### src/rtl/sprite_line_sched.sv
// Per-scanline sprite scheduler: scans object RAM, fetches one tile row per hit, issues draw commands.
// Optional per-line sprite cap enabled by defining SPRITE_LIMIT_EN.
module sprite_line_sched #(
  parameter int NUM_OBJ      = 128,
  parameter int MAX_PER_LINE = 32
) (
  input  logic        clk,
  input  logic        reset,
  input  logic        line_start,
  input  logic [8:0]  target_v,
  output logic [7:0]  obj_addr,
  input  logic [63:0] obj_data,
  output logic        rom_req,
  output logic [19:0] rom_addr,
  input  logic        rom_ack,
  input  logic [63:0] rom_data,
  output logic [63:0] lb_bitplanes,
  output logic        lb_flip,
  output logic [3:0]  lb_color,
  output logic [9:0]  lb_pos,
  output logic        lb_we,
  input  logic        lb_idle,
  output logic        busy,
  output logic        overflow,
  output logic [3:0]  dbg_state
);

  localparam int IW = (NUM_OBJ > 1) ? $clog2(NUM_OBJ) : 1;

  typedef enum logic [3:0] {
    S_IDLE, S_ADDR, S_WAIT_OBJ, S_CHECK, S_FETCH, S_WAIT_LB, S_WRITE, S_NEXT, S_DONE
  } state_t;

  state_t        state_q, state_d;
  logic [IW-1:0] idx_q;
  logic [8:0]    tv_q;
  logic          abort_q;
  logic          cap_hit;

  logic [8:0]    ent_y;
  logic [1:0]    ent_h;
  logic [15:0]   ent_code;
  logic [3:0]    ent_color;
  logic          ent_fx, ent_fy;
  logic [9:0]    ent_x;

  logic [8:0]    rel;
  logic [7:0]    height;
  logic          hit;
  logic [7:0]    row8;
  logic [15:0]   code_eff;

  // rel wraps mod 512, so sprites straddling line 0 still hit
  always_comb begin
    rel      = tv_q - ent_y;
    height   = 8'd16 << ent_h;
    hit      = rel < {1'b0, height};
    row8     = ent_fy ? (height - 8'd1 - rel[7:0]) : rel[7:0];
    code_eff = ent_code + {13'd0, row8[6:4]};
  end

  // ROM handshake: rom_req stays high with rom_addr frozen until the single-cycle
  // rom_ack; a line_start during FETCH still waits for that ack, then drops the data.
  always_comb begin
    state_d = state_q;
    if (state_q == S_FETCH) begin
      if (rom_ack) state_d = (line_start || abort_q) ? S_ADDR : S_WAIT_LB;
    end else if (line_start) begin
      state_d = S_ADDR;
    end else begin
      case (state_q)
        S_ADDR:     state_d = S_WAIT_OBJ;
        S_WAIT_OBJ: state_d = S_CHECK;
        S_CHECK:    state_d = hit ? S_FETCH : S_NEXT;
        S_WAIT_LB:  if (lb_idle) state_d = S_WRITE;
        S_WRITE:    state_d = cap_hit ? S_DONE : S_NEXT;
        S_NEXT:     state_d = (idx_q == IW'(NUM_OBJ - 1)) ? S_DONE : S_ADDR;
        S_DONE:     state_d = S_IDLE;
        default:    state_d = S_IDLE;
      endcase
    end
  end

  always_ff @(posedge clk) begin
    if (reset) state_q <= S_IDLE;
    else       state_q <= state_d;
  end

  always_ff @(posedge clk) begin
    if (reset) begin
      idx_q        <= '0;
      tv_q         <= '0;
      abort_q      <= 1'b0;
      rom_addr     <= '0;
      lb_bitplanes <= '0;
      lb_flip      <= 1'b0;
      lb_color     <= '0;
      lb_pos       <= '0;
      ent_y        <= '0;
      ent_h        <= '0;
      ent_code     <= '0;
      ent_color    <= '0;
      ent_fx       <= 1'b0;
      ent_fy       <= 1'b0;
      ent_x        <= '0;
    end else begin
      if (line_start) begin
        tv_q    <= target_v;
        idx_q   <= '0;
        abort_q <= (state_q == S_FETCH) && !rom_ack;
      end else begin
        if (state_q == S_FETCH && rom_ack) abort_q <= 1'b0;
        if (state_q == S_NEXT) idx_q <= idx_q + 1'b1;
      end
      if (state_q == S_WAIT_OBJ) begin
        ent_y     <= obj_data[8:0];
        ent_h     <= obj_data[10:9];
        ent_code  <= obj_data[31:16];
        ent_color <= obj_data[35:32];
        ent_fx    <= obj_data[36];
        ent_fy    <= obj_data[37];
        ent_x     <= obj_data[57:48];
      end
      if (state_q == S_CHECK) rom_addr <= {code_eff, row8[3:0]};
      if (state_q == S_FETCH && rom_ack && !line_start && !abort_q) begin
        lb_bitplanes <= rom_data;
        lb_flip      <= ent_fx;
        lb_color     <= ent_color;
        lb_pos       <= ent_x;
      end
    end
  end

  assign obj_addr  = 8'(idx_q);
  assign rom_req   = (state_q == S_FETCH);
  // a restart landing on the WRITE cycle cancels the strobe
  assign lb_we     = (state_q == S_WRITE) && !line_start;
  assign busy      = (state_q != S_IDLE) && (state_q != S_DONE);
  assign dbg_state = state_q;

`ifdef SPRITE_LIMIT_EN
  localparam int CW = $clog2(MAX_PER_LINE + 1);
  logic [CW-1:0] hit_cnt_q;
  logic          ovf_q;

  assign cap_hit = (hit_cnt_q == CW'(MAX_PER_LINE - 1));

  always_ff @(posedge clk) begin
    if (reset || line_start) begin
      hit_cnt_q <= '0;
      ovf_q     <= 1'b0;
    end else if (lb_we) begin
      hit_cnt_q <= hit_cnt_q + 1'b1;
      if (cap_hit) ovf_q <= 1'b1;
    end
  end

  assign overflow = ovf_q;
`else
  logic unused_cap;
  assign cap_hit    = 1'b0;
  assign overflow   = 1'b0;
  assign unused_cap = (MAX_PER_LINE == 0);
`endif

  logic unused_bits;
  assign unused_bits = ^{obj_data[15:11], obj_data[47:38], obj_data[63:58], row8[7]};

endmodule

### config.mk
export PLATFORM = ihp-sg13g2
export DESIGN_NAME = sprite_line_sched
export DESIGN_NICKNAME = d
export VERILOG_FILES = /design/src/rtl/sprite_line_sched.sv
export SDC_FILE = /design/constraint.sdc
export NUM_CORES = 1
export LEC_CHECK = 0
export ABC_CLOCK_PERIOD_IN_PS = 4600
export BUFFER_PORTS_ARGS = -buffer_cell sg13g2_buf_4
export CAP_MARGIN = 10
export CORE_MARGIN = 25
export CORE_UTILIZATION = 35
export CTS_BUF_LIST = sg13g2_buf_2 sg13g2_buf_4 sg13g2_buf_8
export CTS_CLUSTER_DIAMETER = 100
export DETAILED_ROUTE_END_ITERATION = 12
export PLACE_DENSITY_LB_ADDON = 0.2
export SLEW_MARGIN = 25
export SYNTH_ARGS = -nofsm -noshare
export SYNTH_HDL_FRONTEND = slang
export SYNTH_SLANG_ARGS = --single-unit
### constraint.sdc
create_clock -name clk -period 4.6 [get_ports clk]
set_input_delay 0.92 -clock clk [delete_from_list [all_inputs] [get_ports clk]]
set_output_delay 0.92 -clock clk [all_outputs]
set_load 0.02 [all_outputs]
Yosys cells after proc, flatten, opt, wreduce, memory -nomap -nowiden

Cells that the tools add are included.

Input bits: 142
Bits in registers: 163
Word-level logic and storage cells: 59
Output and inout bits: 115

Shift-type cells: 1
Muxes and demuxes: 11
Equality and inequality tests: 11
Reduce and logical (&&, ||, !) cells: 14
Magnitude comparators: 1
$add $sub $neg: 5

Operator list:

| operator                                                               | number |
|---|---|
| 4-bit case mux with 6 select lines                                     | 1 |
| 4-bit two-way mux                                                      | 5 |
| 16-bit by 3-bit adder with 16-bit output                               | 1 |
| 4-bit by 3-bit equality test with 1-bit output (second input constant) | 4 |
| 9-bit by 8-bit < comparator with 1-bit output                          | 1 |
| 9-bit subtractor                                                       | 1 |
| 4-bit by 2-bit equality test with 1-bit output (second input constant) | 2 |
| 4-bit != test (second input constant)                                  | 2 |
| 5-bit by 2-bit left shift with 8-bit output (first input constant)     | 1 |
| 7-bit by 1-bit adder with 7-bit output (second input constant)         | 1 |
| 7-bit equality test (second input constant)                            | 1 |
| 7-bit two-way mux                                                      | 1 |
| 7-bit by 1-bit subtractor with 7-bit output (second input constant)    | 1 |
| 7-bit subtractor                                                       | 1 |
| 1-bit logical AND                                                      | 6 |
| 4-bit by 1-bit equality test with 1-bit output (second input constant) | 1 |
| 4-bit nonzero test                                                     | 1 |
| 1-bit logical NOT                                                      | 3 |
| 3-bit two-way mux                                                      | 1 |
| 1-bit two-way mux                                                      | 2 |
| 2-bit two-way mux                                                      | 1 |
| 2-bit by 1-bit != test with 1-bit output (second input constant)       | 1 |
| 2-bit AND reduction                                                    | 1 |
| 2-bit nonzero test                                                     | 1 |
| 2 further kinds                                                        | 2 |

Depth between registers and ports, before layout

Gate-level depths: netlist (run 1).

Depth in word-level cells: 6
Depth in mapped cells: 14

Worst setup path after synthesis (run 1)

No wires, ideal clock.

Kind: input-to-output
Start point: input line_start
End point: output lb_we
Stages on the path: 3
Required time: 3680 ps
Buffers on the path: 2
Slack: 2158 ps
Arrival time: 1522 ps
Cells stage by stage: buf_1 > buf_1 > nor4_1

Longest elaborated chain between the ends: 2

RTL lines:

| element           | line | text |
|---|---|---|
| start, declared   | 9    | `input logic line_start,` |
| 1-bit logical NOT | 137  | `assign lb_we = (state_q == S_WRITE) && !line_start;` |
| 1-bit logical AND | 137  |  |
| end, declared     | 21   | `output logic lb_we,` |

Every way passes these cells.

Final worst setup path (run 1)

Start point: register ent_y[0]
End point: register rom_addr[14]

Longest elaborated chain between the ends: 4

RTL lines:

| element                                    | line | text |
|---|---|---|
| start, declared                            | 40   | `logic [8:0] ent_y;` |
| start signal, assigned                     | 116  | `ent_y <= obj_data[8:0];` |
| 9-bit subtractor *                         | 55   | `rel = tv_q - ent_y;` |
| 7-bit subtractor                           | 58   | `row8 = ent_fy ? (height - 8'd1 - rel[7:0]) : rel[7:0];` |
| 7-bit two-way mux *                        | 58   |  |
| 16-bit by 3-bit adder with 16-bit output * | 59   | `code_eff = ent_code + {13'd0, row8[6:4]};` |
| end signal, assigned                       | 124  | `if (state_q == S_CHECK) rom_addr <= {code_eff, row8[3:0]};` |
| end, declared                              | 14   | `output logic [19:0] rom_addr,` |

Every way passes the cells marked *; elsewhere a longest branch is shown, timed or not.
A chain may end at the register's enable or synchronous reset.

==> results of run 1 <==
-- logic make-up after synthesis --
logic type,after synthesis,synth area share
flops,163,0.5600
mux,2,0.002545
xor+xnor,40,0.04072
simple gates,402,0.2246
compound gates,196,0.1280
other cells,2,0.001018
buf+inv,82,0.04314
-- per-stage QoR --
stage	setup slack, ns	util
global route	1.732	0.4970
finish	1.973	0.4970
floorplan	2.158	-
detailed placement	1.955	0.4679
CTS	1.950	0.4970
global placement	2.003	0.4679
-- flip-flops by register name, indices dropped and copies added, names as in the netlist, 7 cells and up --
name / flops
idx_q: 7
ent_code: 16
ent_x: 10
lb_pos: 10
rom_addr: 20
tv_q: 9
lb_bitplanes: 64
ent_y: 9
-- placed cells by master (no fill, tap or decap), types with 13 or more instances in the layout --
master	netlist	layout
sg13g2_tiehi	1	163
sg13g2_dfrbpq_1	163	163
sg13g2_buf_4	2	233
sg13g2_buf_8	0	49
sg13g2_o21ai_1	27	27
sg13g2_a21oi_1	158	158
sg13g2_nand3_1	13	13
sg13g2_nor2_1	25	25
sg13g2_buf_1	61	75
sg13g2_nand2b_1	17	17
sg13g2_nand2_1	294	294
sg13g2_xnor2_1	29	29
sg13g2_inv_1	18	21
-- where the power goes --
group / total (uW) / internal (uW) / switching (uW)
Combinational: 191 / 91.7 / 99.1
Clock: 1220 / 781 / 443
Sequential: 1960 / 1950 / 11.8
Total: 3370 / 2820 / 554
-- layer usage --
layer | vias up | global-route usage | routed length, um
Metal1 | 3805 | - | -
Metal2 | 3034 | 0.1611 | 17250
Metal3 | 32 | 0.1268 | 17010
Metal4 | 0 | 0 | 141
Metal5 | - | 0 | 0
-- cell type report --
cell class              count  area (um2)
clock buffers              49        1156
clock inverters             3       16.33
fillers                  2411       20270
inverters                  18       97.98
multi-input cells         640        5645
flip-flops and latches    163        7985
tie cells                 165        1198
repair buffers            308        3926
-- worst min path at each step --
stage                               endpoint                           from  depth (start not counted)  slack [ns]
2_1_floorplan       lb_color[0]$_SDFFE_PP0P_      ent_color[0]$_SDFFE_PP0P_                          2        0.27
6_report            lb_color[1]$_SDFFE_PP0P_      ent_color[1]$_SDFFE_PP0P_                          2        0.29
5_1_grt        lb_bitplanes[15]$_SDFFE_PP0P_  lb_bitplanes[15]$_SDFFE_PP0P_                          2        0.31
4_1_cts               lb_pos[9]$_SDFFE_PP0P_          ent_x[9]$_SDFFE_PP0P_                          2        0.28
3_5_place_dp          lb_pos[2]$_SDFFE_PP0P_          ent_x[2]$_SDFFE_PP0P_                          2        0.28
3_3_place_gp          lb_pos[5]$_SDFFE_PP0P_          ent_x[5]$_SDFFE_PP0P_                          2        0.28
-- critical path, delay by kind of cell, from the launching register on --
| family | cells | cell delay, ns |
|---|---|---|
| flops | 1 | 0.20 |
| compound gates | 6 | 1.23 |
| xor+xnor | 1 | 0.12 |
| buf+inv | 1 | 0.32 |
| simple gates | 4 | 0.62 |
==> summary by stage, run 1 <==
Worst setup path
The kind of end point of the critical path is a flop. The capture point of the worst path is rom_addr[14]$_SDFFE_PP0P_. The critical path data arrival time is 2.80 ns. The source of the critical timing path is ent_y[0]$_SDFFE_PP0P_. The required time of the worst setup path is 4.78 ns. The slowest cell on the critical path is sg13g2_a221oi_1. The startpoint identified for the worst register-to-register timing path is ent_y[0]$_SDFFE_PP0P_. The critical path is of the flop to flop type. STA classifies the critical path startpoint as a flop. The dominant cell type by count on the critical path is sg13g2_o21ai_1.

The worst register-to-register path ends at rom_addr[14]$_SDFFE_PP0P_. On the worst path, the slowest cell contributes a delay of 0.48 ns. Walking the worst path, the cells encountered are nor2b_2 -> a221oi_1 -> o21ai_1 -> nand3_1 -> and3_1 -> o21ai_1 -> o21ai_1 -> a221oi_1 -> buf_1 -> nor4_1 -> xnor2_1 -> a21oi_1. The slack of the worst reg-to-reg path is 1.97 ns.

In this run the worst path has a maximum fanout of 8. Counting cells, the worst reg-to-reg path comes to 12.

Drt
Dividing the detail-routed wire length by the instance count gives 25.56 um. The number of nets still failing antenna checks after routing is 0. The first routing iteration left 330 violations. Dividing the detail-routed via count by the number of cells gives 5.105. The number of detailed-routing iterations run before antenna repair is 4. The total number of vias is 6871. Summed over all layers, the routed wires come to 34.40 mm. In the routed design, unresolved DRC markers number 0.

GRT
The aggregate global routing overflow is 0. The via count of the first global-routing pass is 7402. The number of antenna violations at the first check in global routing was 0. The pin count of the biggest net entering global routing is 17. The first global-routing pass estimated 51.28 mm of wire. The global router's overall resource usage is 0.07122.

Yosys
By area the synthesized netlist is led by sg13g2_dfrbpq_1, sg13g2_nand2_1, sg13g2_a21oi_1, sg13g2_buf_1, sg13g2_xnor2_1. sg13g2_dfrbpq_1 takes more of the synthesized area than any other cell. The number of standard cells after synthesis is 887. The number of warnings issued by yosys is 1. The leading cell type by number of instances after synthesis is sg13g2_nand2_1. The number of distinct library cell variants in the gate-level netlist after synthesis is 34.

The synthesized design contains 163 register bits. The combined area of all synthesized cells is 0.01426 mm2. The portion of synthesized cell area occupied by the leading cell type is 0.5600. The portion of the post-synthesis area used by sequential elements is 0.5600. The synthesized area per cell is 16.08 um2. The main flop type after synthesis is sg13g2_dfrbpq_1. Counting instances in the post-synthesis netlist gives the leading cell types as sg13g2_nand2_1, sg13g2_dfrbpq_1, sg13g2_a21oi_1.

STA
The final number of max-transition violations is 0. The clock skew after layout is 0.005822 ns. Timing would allow up to 380.7 MHz. Setup repair after global routing left no endpoint under its margin. The tightest hold path in the finished design has a slack of 0.2894 ns. The sum of negative setup slack is 0 ns. The final cycle utilization of the critical path is 0.5711. The headroom to the max-slew limit is 0.7249. At the pin with the least slew margin, the transition time is 0.6897 ns. The max-fanout violation count was 1.

The count of endpoints failing hold in the final timing report was 0. Setup violations remaining at the end of the flow were counted as 0. After layout, the minimum clock period comes to 2.627 ns.

Finish
In the final layout, the share of cells above drive strength 1 is 0.2184. With fillers left out, the area of the finished cells amounts to 0.02002 mm2. The diode insertion count for antenna repair is 0. The count of cells in the finished layout, fillers not included, comes to 1346. Compared with the post-synthesis result, the final layout area differs by 40.42%.

The number of nets in the layout is 1487.

Floorplan
The height of the die is 251.8 um. The initialized floorplan defines 53 standard-cell rows. The core region is 0.04029 mm2. For this design the top-level I/O count stands at 257. The starting utilization of the core area is 0.3539.

The tap cell count is 0. The floorplan step defined a die boundary enclosing 0.06343 mm2. The die is 251.8 um wide.

Pwr
For this design the ratio of total power to cell area is 168.5 mW/mm2. Power comes to 3374 uW. VDD sags by at most 5034 uV.

The analysis attributes to cell leakage a power of 1.374 uW.

Clocking
Gates resized during post-CTS repair numbered 0. The insertion delay of the later-clocked pin in the worst-skew pair is 0.30 ns. The tree built by TritonCTS fans out to 163 sinks. In this run, post-CTS hold repair placed 0 buffers.

The number of setup buffers added after CTS is 0. The number of buffers added by the clock tree synthesis step is 49. Clock-pin slew was measured on the worst setup and hold paths at 0.03 ns.

The tree is rooted in a sg13g2_buf_8. The maximum clock insertion buffer count is 3. The clock tree from TritonCTS is built. The number of levels the H-tree was split into is 5.

Run status
The run finished, with violations left. The final reports fail on fanout limit.

Place
Detailed placement ended at an HPWL of 27.86 mm. During placement, the flow inserted port buffers numbering 233. Once placement finished, the instance area stood at 0.01885 mm2. The routability congestion estimate is 0.5715. The number of cells in the design after placement is 1294.

Flow run
The tool flagged a number of max-cap violations equal to 0.

Worst hold path
The worst min-delay path category is flop to flop.
Note: power is estimated with default switching activity, not from simulation.
==> inputs of run 2 (changes only) <==
--- a/config.mk
+++ b/config.mk
@@ -5,7 +5,8 @@
 export SDC_FILE = /design/constraint.sdc
 export NUM_CORES = 1
 export LEC_CHECK = 0
-export ABC_CLOCK_PERIOD_IN_PS = 4600
+export ABC_AREA = 1
+export ABC_CLOCK_PERIOD_IN_PS = 2400
 export BUFFER_PORTS_ARGS = -buffer_cell sg13g2_buf_4
 export CAP_MARGIN = 10
 export CORE_MARGIN = 25
==> constraint.sdc (replaced) <==
create_clock -name clk -period 2.4 [get_ports clk]
set_input_delay 0.48 -clock clk [delete_from_list [all_inputs] [get_ports clk]]
set_output_delay 0.48 -clock clk [all_outputs]
set_load 0.02 [all_outputs]
==> run 2 against run 1 <==
The run ends with fanout limit, setup timing unresolved. Final area shrank 1.3%. Clock power rose by 89%. First-iteration DRC count down 18%. Clock skew grew 0.0013 ns. Critical endpoint is now rom_addr[19]$_SDFFE_PP0P_. Highest routed layer unchanged.
==> summary by stage, run 2 <==
Run status
The run finished, with violations left. The final reports fail on fanout limit, setup timing.

Clocking
The clock transition at the registers of the reported paths was 0.03 ns (about the same). The root buffer cell is sg13g2_buf_8. The number of clock sinks is 163 (unchanged). The insertion delay of the later-clocked pin in the worst-skew pair is 0.30 ns (about the same). The maximum clock insertion buffer count came to 3 (unchanged). TritonCTS built the clock tree. The number of buffers added by the clock tree synthesis step is 49 (unchanged).

The number of hold-repair buffers added at the cts stage came to 0 (unchanged). The number of levels the H-tree was split into is 5 (unchanged).

Finish
The total area of sequential cells is 0.007989 mm2 (about the same). The share of layout cells above drive strength 1 is 0.2393 (+0.02088). The number of nets in the layout came to 1474 (-0.87%).

The number of flip-flops under the largest register name was 64 (unchanged). The area occupied by multi-input gates came to 0.004447 mm2 (-21%). In the layout the commonest cells are sg13g2_buf_4, sg13g2_tiehi, sg13g2_dfrbpq_1. More flip-flops sit in one register than any other, and that register is lb_bitplanes. The library cell used most frequently in the layout, excluding fill and tap cells, is sg13g2_buf_4. The largest registers in the layout are lb_bitplanes: 64 flops, rom_addr: 20 flops, ent_code: 16 flops. The number of filler instances in the final layout is 2223 (-7.8%). The diode insertion count for antenna repair came to 0 (unchanged).

From synthesis to final layout, the design area changed by 44.43%.

STA
The minimum clock period after layout is 2.437 ns (-0.1898 ns). The highest clock rate is 410.3 MHz (+7.8%). The count of endpoints failing hold in the final timing report is 0 (unchanged). The worst hold-check slack was 0.2857 ns (-0.003719 ns). The max-fanout violation count is 1 (unchanged). The clock skew after layout is 0.007169 ns (+0.001347 ns). The final cycle utilization of the critical path is 1.015 (+0.4444). Setup repair after global routing could not meet its margin everywhere. The least setup slack across all paths after layout came to -0.03717 ns (-2.010 ns). The final number of max-transition violations is 0 (unchanged). The headroom to the max-slew limit is 0.8313 (+0.1063). The slew at the pin with the worst max-slew slack came to 0.4231 ns (-0.2666 ns).

The final setup violation count came to 1 (+1). The sum of negative setup slack was -0.03717 ns (-0.03717 ns).

Pwr
The sequential group share of total power was 0.578 (-0.002). The power consumption was 6547 uW (+94%). The combinational group share of total power came to 0.071 (+0.014). The leakage power figure was 1.264 uW (-8.0%).

The switching part of the total power is 0.1640 (about the same). The cell area power density is 331.2 mW/mm2 (+97%). The net switching power of the design is 1073 uW (+94%). The clock power share is 0.352 (-0.011). The internal power consumption came to 5472 uW (+94%). The worst supply voltage drop on vdd is 6887 uV (+37%).

GRT
The via count of the first global-routing pass is 6874 (-7.1%). The global router's overall resource usage came to 0.06814 (-0.003083). The aggregate global routing overflow is 0 (unchanged).

The number of antenna violations at the first check in global routing is 0 (unchanged). The global-route wire length before repair came to 47.60 mm (-7.2%). The pin count of the biggest net entering global routing is 17 (unchanged).

Worst setup path
The combined buffer and inverter count along the critical path is 1 (unchanged). Grouping stages by cell kind, the critical path spends the most delay in simple AND/OR/NAND/NOR gates. STA classifies the critical path startpoint as a flop. The worst stage delay on the critical path is 0.20 ns (-0.28 ns). The critical path data arrival time is 2.62 ns (-0.18 ns). The required time of the worst setup path is 2.58 ns (-2.20 ns). By instance count, the cell type seen most on the critical path is sg13g2_nand2_2.

The count of cells along the worst register-to-register path came to 27 (+15). The classification of the worst setup path is flop to flop. The maximum fanout count along the critical path is 4 (-4). The slowest cell on the critical path is sg13g2_dfrbpq_2. The beginning of the worst register-to-register path is ent_y[0]$_SDFFE_PP0P_. The end of the worst register-to-register path is rom_addr[19]$_SDFFE_PP0P_. The worst setup path is captured at a flop. The slack of the worst reg-to-reg path was -0.04 ns (-2.01 ns).

Floorplan
The horizontal die dimension was 247.7 um (-1.6%). The starting utilization of the core area was 0.3598 (+0.005914). The height of the die is 247.7 um (-1.6%). The tap cell count is 0 (unchanged). The placeable core region is 0.03803 mm2 (-5.6%).

The placement row count is 51 (-3.8%). The full die area is 0.06137 mm2 (-3.2%). The number of placed I/O pins is 257 (unchanged).

Drt
Routed signal wires occupy layers up through Metal4. The wire length on Metal3 came to 15.10 mm (-11%). The via count normalized by instance count came to 4.937 (-3.3%). The detailed-route wire length is 31.81 mm (-7.5%).

The wire length the detailed router placed on Metal2 is 16.36 mm (-5.1%). The number of nets still failing antenna checks after routing is 0 (unchanged). The violation count after the first detailed-route iteration was 270 (-18%). The total number of vias is 6581 (-4.2%). The number of detailed-routing iterations run before antenna repair is 4 (unchanged). The detailed-route wire length per cell was 23.86 um (-6.6%). The Metal4 layer wire length in the routed design is 343 um (+140%). The DRC violation count after routing came to 0 (unchanged).

Yosys
The combined area of all synthesized cells was 0.01368 mm2 (-4.0%). Ranked by instance count, the synthesized netlist is headed by sg13g2_dfrbpq_1, sg13g2_a21oi_1, sg13g2_o21ai_1. The number of distinct library cell variants in the gate-level netlist after synthesis is 30 (-12%). Summed over all instances, the cell type with the most area after synthesis is sg13g2_dfrbpq_1. By area the synthesized netlist is led by sg13g2_dfrbpq_1, sg13g2_a21oi_1, sg13g2_o21ai_1, sg13g2_inv_1, sg13g2_xnor2_1. The portion of the post-synthesis area used by sequential elements is 0.5835 (+0.02353). The number of standard cells after synthesis is 839 (-5.4%).

The leading cell type by number of instances after synthesis is sg13g2_dfrbpq_1. The main flop type after synthesis is sg13g2_dfrbpq_1. The portion of synthesized cell area occupied by the leading cell type was 0.5835 (+0.02353). The number of warnings issued by yosys was 1 (unchanged). The synthesized area per cell is 16.31 um2 (+1.5%). The register bit total from synthesis is 163 (unchanged).

Place
The count of input and output buffers is 233 (unchanged). The routability congestion estimate is 0.5818 (+1.8%). The worst slack after detailed placement is -0.06336 ns (-2.019 ns). The sum of net half-perimeters after detailed placement is 26.12 mm (-6.3%).

Worst hold path
The endpoint of the worst hold-timing path is ent_x[4]$_SDFFE_PP0P_. In this run the worst hold path is classified as flop to flop. The hold path depth was 2 (unchanged). The origin of the worst min-delay path is ent_x[4]$_SDFFE_PP0P_.

Flow run
The number of violations of the max-capacitance limit came to 0 (unchanged).
## run 2: cell count changes after synthesis, moves of 3 or more
cell and delta:
sg13g2_o21ai_1 +131, sg13g2_a221oi_1 -4, sg13g2_nor3_2 -4, sg13g2_xor2_1 -9
sg13g2_buf_1 -9, sg13g2_nand2_2 +12, sg13g2_nand3_1 +7, sg13g2_nor4_1 -6
sg13g2_nand2b_1 -12, sg13g2_nand2_1 -273, sg13g2_inv_2 +3, sg13g2_inv_1 +127
sg13g2_a21oi_2 +3, sg13g2_and3_1 -3
## run 2: metrics by stage
stage | utilization | std cells | instance area, um2
after floorplan | - | 1002 | 14870
after global placement | 0.4869 | 1271 | 18520
after detailed placement | 0.4869 | 1271 | 18520
after CTS | 0.5180 | 1324 | 19700
after global routing | 0.5197 | 1333 | 19760
final | 0.5197 | 1333 | 19760
## run 2: power by group through the flow
| stage | registers [uW] | logic [uW] | clock network, uW |
|---|---|---|---|
| after floorplan | 3810 | 254 | 0 |
| after global placement | 3810 | 448 | 0 |
| after detailed placement | 3810 | 454 | 0 |
| after CTS | 3780 | 456 | 2360 |
| after global routing | 3780 | 518 | 2490 |
| final | 3780 | 463 | 2300 |
## run 2: worst max-delay path by stage
stage | slack (ns) | cells past startpoint | to | start
2_1_floorplan | -0.03 | 27 | rom_addr[19]$_SDFFE_PP0P_ | ent_y[0]$_SDFFE_PP0P_
3_3_place_gp | 0.006 | 25 | rom_addr[19]$_SDFFE_PP0P_ | ent_y[0]$_SDFFE_PP0P_
3_5_place_dp | -0.06 | 27 | rom_addr[19]$_SDFFE_PP0P_ | ent_y[0]$_SDFFE_PP0P_
4_1_cts | -0.05 | 27 | rom_addr[19]$_SDFFE_PP0P_ | ent_y[0]$_SDFFE_PP0P_
5_1_grt | -0.29 | 28 | rom_addr[19]$_SDFFE_PP0P_ | ent_y[0]$_SDFFE_PP0P_
6_report | -0.04 | 27 | rom_addr[19]$_SDFFE_PP0P_ | ent_y[0]$_SDFFE_PP0P_
## run 2: cell families after synthesis
group | synth area share
flops | 0.5835
other cells | 0.001061
simple gates | 0.07558
buf+inv | 0.09043
xor+xnor | 0.03182
compound gates | 0.2176
## run 2: worst register-to-register path: stages (launching register included)
cell             delay (ns)
sg13g2_dfrbpq_2        0.20
sg13g2_inv_4           0.03
sg13g2_nor2_2          0.06
sg13g2_o21ai_1         0.10
sg13g2_nand2_2         0.05
sg13g2_nand2_2         0.06
sg13g2_nand2_2         0.04
sg13g2_nand2_2         0.06
sg13g2_nand2_2         0.04
sg13g2_nand2_2         0.06
sg13g2_nand2_2         0.04
sg13g2_nand3_1         0.16
sg13g2_nand2_2         0.08
sg13g2_nand2_2         0.06
sg13g2_nand3b_1        0.05
sg13g2_nand3_1         0.12
sg13g2_nand3_1         0.08
sg13g2_a21oi_2         0.09
sg13g2_nor3_2          0.09
sg13g2_nand3_1         0.14
sg13g2_nor3_2          0.10
sg13g2_nand3_1         0.13
sg13g2_nor3_2          0.14
sg13g2_nand3_1         0.14
sg13g2_nand2_1         0.07
sg13g2_nand2_2         0.05
sg13g2_nor2b_2         0.05
sg13g2_nor2b_1         0.03
## run 2: layout make-up
| cell class | instances | share of cell area |
|---|---|---|
| Sequential cell | 163 | 0.4042 |
| Multi-Input combinational cell | 470 | 0.2250 |
| Timing Repair Buffer | 334 | 0.2093 |
| Tie cell | 165 | 0.06059 |
| Clock buffer | 49 | 0.05848 |
| Inverter | 149 | 0.04159 |
| Clock inverter | 3 | 0.0008262 |
## run 2: metal layers
metal | global-route usage | vias to the layer above
Metal4 | 0 | 0
Metal3 | 0.1157 | 44
Metal1 | - | 3699
Metal2 | 0.1612 | 2838
Metal5 | 0 | -
## run 2: repair_timing
| item | CTS | global route |
|---|---|---|
| setup buffers | 1 | 9 |
| resized for setup | 2 | 0 |
| pin swaps | 0 | 0 |
| setup endpoints to repair | 2 | 6 |
| endpoints found under the hold margin | 0 | 0 |
==> inputs of run 3 (changes only) <==
--- a/config.mk
+++ b/config.mk
@@ -10,11 +10,11 @@
 export BUFFER_PORTS_ARGS = -buffer_cell sg13g2_buf_4
 export CAP_MARGIN = 10
 export CORE_MARGIN = 25
-export CORE_UTILIZATION = 35
+export CORE_UTILIZATION = 45
 export CTS_BUF_LIST = sg13g2_buf_2 sg13g2_buf_4 sg13g2_buf_8
 export CTS_CLUSTER_DIAMETER = 100
 export DETAILED_ROUTE_END_ITERATION = 12
-export PLACE_DENSITY_LB_ADDON = 0.2
+export PLACE_DENSITY = 0.75
 export SLEW_MARGIN = 25
 export SYNTH_ARGS = -nofsm -noshare
 export SYNTH_HDL_FRONTEND = slang
==> run 3 against run 2 <==
The flow still finishes with violations (fanout limit, setup timing). Non-clock buffer count grew 25. Worst hold slack lost 0.0017 ns. Maximum frequency down 6.0%. Setup slack got worse by 0.16 ns. Clock power about the same. Critical path depth grew 4. Final cell count is 1.9% higher. Via count grew 2.9%. Die area is 18% lower. Largest cell class unchanged.
==> summary by stage, run 3 (synthesized netlist as in run 2, its figures left out) <==
Run status
The flow ran to the end, but the final reports show violations. The final reports fail on fanout limit, setup timing.

STA
The max-fanout violation count came to 1 (unchanged). The highest clock rate was 385.6 MHz (-6.0%). The count of endpoints failing hold in the final timing report is 0 (unchanged). The final number of max-transition violations came to 0 (unchanged). The least setup slack across all paths after layout is -0.1935 ns (-0.1564 ns). Setup repair after global routing could not meet its margin everywhere.

The final cycle utilization of the critical path is 1.081 (+0.06515). The worst hold-check slack is 0.2840 ns (-0.001715 ns). The minimum clock period after layout is 2.594 ns (+0.1564 ns). The final setup violation count is 6 (+5). The headroom to the max-slew limit is 0.8818 (+0.05058). The slew at the pin with the worst max-slew slack is 0.2963 ns (-0.1268 ns). The clock skew after layout is 0.003320 ns (-0.003849 ns).

GRT
The global router's overall resource usage came to 0.08213 (+0.01399). The global-route wire length before repair is 47.86 mm (+0.54%). The via count of the first global-routing pass was 6960 (+1.3%). The pin count of the biggest net entering global routing is 17 (unchanged). The number of antenna violations at the first check in global routing came to 0 (unchanged). The aggregate global routing overflow is 0 (unchanged).

Worst hold path
In this run the most critical hold path is launched from ent_color[3]$_SDFFE_PP0P_. In this run the worst hold path is classified as flop to flop.

Finish
The number of flip-flops under the largest register name is 64 (unchanged). The share of layout cells above drive strength 1 is 0.2371 (-0.002196). The most common library cell in the layout ignoring fill and taps is sg13g2_buf_4. Compared with the post-synthesis result, the final layout area differs by 45.93%. Ranked by flip-flop count, first place goes to lb_bitplanes.

The cell area after layout came to 0.01997 mm2 (+1.0%). The number of nets in the layout came to 1499 (+1.7%). The diode insertion count for antenna repair is 0 (unchanged). The library cells used most frequently in the layout, excluding fill and tap cells, are sg13g2_buf_4, sg13g2_tiehi, sg13g2_dfrbpq_1. In the final layout, the registers with the most flip-flops are lb_bitplanes: 64 flops, rom_addr: 20 flops, ent_code: 16 flops.

Worst setup path
The maximum fanout count along the critical path is 4 (unchanged). The most numerous cell type found on the critical path is sg13g2_buf_1. The source of the critical timing path is ent_y[0]$_SDFFE_PP0P_.

The kind of end point of the critical path is a flop. The worst stage delay on the critical path is 0.19 ns (about the same). The classification of the worst setup path is flop to flop. The beginning of the worst register-to-register path is ent_y[0]$_SDFFE_PP0P_. The critical path data arrival time is 2.77 ns (+0.15 ns). The worst setup path is launched from a flop. The required time of the worst setup path is 2.57 ns (about the same). The slowest cell on the critical path is sg13g2_dfrbpq_2.

Drt
The wire length on Metal3 was 13.91 mm (-7.9%). The detailed-route wire length is 31.65 mm (-0.49%). The violation count after the first detailed-route iteration came to 329 (+22%). The wire length the detailed router placed on Metal2 came to 17.23 mm (+5.3%). The number of detailed-routing iterations run before antenna repair came to 4 (unchanged). The total number of vias is 6774 (+2.9%).

The Metal4 layer wire length in the routed design is 514 um (+50%). The number of nets still failing antenna checks after routing is 0 (unchanged). The via count normalized by instance count is 4.988 (+1.0%). The detailed-route wire length per cell is 23.31 um (-2.3%).

The DRC violation count after routing came to 0 (unchanged).

Pwr
The cell area power density is 329.7 mW/mm2 (-0.45%). The leakage power figure came to 0.7466 uW (-41%). The worst supply voltage drop on vdd is 8567 uV (+24%).

Floorplan
The number of placed I/O pins is 257 (unchanged). The placeable core region was 0.02956 mm2 (-22%). The horizontal die dimension is 224.4 um (-9.4%). The placement row count is 45 (-12%). The tap cell count was 0 (unchanged). The full die area is 0.05035 mm2 (-18%). The starting utilization of the core area came to 0.4630 (+0.1032). The height of the die is 224.4 um (-9.4%).

Clocking
The maximum clock insertion buffer count was 3 (unchanged). The number of buffers added by the clock tree synthesis step was 49 (unchanged). The number of levels the H-tree was split into is 5 (unchanged). The insertion delay of the later-clocked pin in the worst-skew pair is 0.30 ns (about the same).

The root buffer cell is sg13g2_buf_8. The number of clock sinks came to 163 (unchanged). The clock transition at the registers of the reported paths is 0.03 ns (about the same). The clock tree from TritonCTS is built.

Place
The routability congestion estimate is 0.5724 (-1.6%). The worst slack after detailed placement was -0.1154 ns (-0.05200 ns). The count of input and output buffers was 233 (unchanged). The sum of net half-perimeters after detailed placement was 25.86 mm (-0.96%).

The cell area reported after detailed placement was 0.01847 mm2 (-0.24%).

Flow run
The number of violations of the max-capacitance limit is 0 (unchanged).
[run 3: changes by cell type in the layout (fill, tap and decap cells not counted), sizes merged]
| cell | previous run | this run |
|---|---|---|
| buf | 383 | 408 |
[run 3: area by class of cell]
class | instances | area [um2]
tie | 165 | 1198
fill | 1441 | 9587
timing repair buffer | 359 | 4326
clock buffer | 49 | 1156
clock inverter | 3 | 16.33
inverter | 149 | 821.9
sequential | 163 | 7989
multi-input combinational | 470 | 4463
[run 3: final timing paths]
path | slack (ns) | endpoint | cells past startpoint
max | -0.19 | rom_addr[6]$_SDFFE_PP0P_ | 31
min | 0.28 | ent_color[3]$_SDFFE_PP0P_ | 2
max reg2reg | -0.19 | rom_addr[6]$_SDFFE_PP0P_ | 31
min reg2reg | 0.28 | ent_color[3]$_SDFFE_PP0P_ | 2
[run 3: through the flow]
| stage | cells | util | total power, uW | setup TNS (ns) |
|---|---|---|---|---|
| after global routing | 1358 | 0.6756 | 6803 | -2.403 |
| after floorplan | 1002 | - | 4066 | -0.03058 |
| after detailed placement | 1267 | 0.6250 | 4260 | -0.2171 |
| after CTS | 1357 | 0.6742 | 6614 | -0.5069 |
| final | 1358 | 0.6756 | 6585 | -0.6894 |
| after global placement | 1267 | 0.6250 | 4250 | 0 |
[run 3: routing by layer]
layer,GRT usage,vias to the layer above,part of all wire
Metal1,-,3754,-
Metal2,0.2042,2934,0.54
Metal3,0.1317,86,0.44
Metal4,0,0,0.016
Metal5,0,-,0
[run 3: repair_timing]
item | CTS | global route
setup buffers | 38 | 12
hold buffers | 0 | 0
gates resized for setup | 3 | 8
pin swaps | 13 | 15
endpoints found under the setup margin | 4 | 12
[run 3: power breakdown]
group,internal [uW],switching [uW]
Combinational,250,265
Clock,1500,792
Sequential,3760,23.5
Total,5500,1080
[run 3: worst max-delay path, delay by kind of cell, from the launching register on]
kind / cells / cell delay [ns]
buffers and inverters: 16 / 1.09
AND/OR/NAND/NOR: 12 / 0.90
flip-flops: 1 / 0.19
AO/OA/AOI/OAI: 2 / 0.18
XOR/XNOR: 1 / 0.10
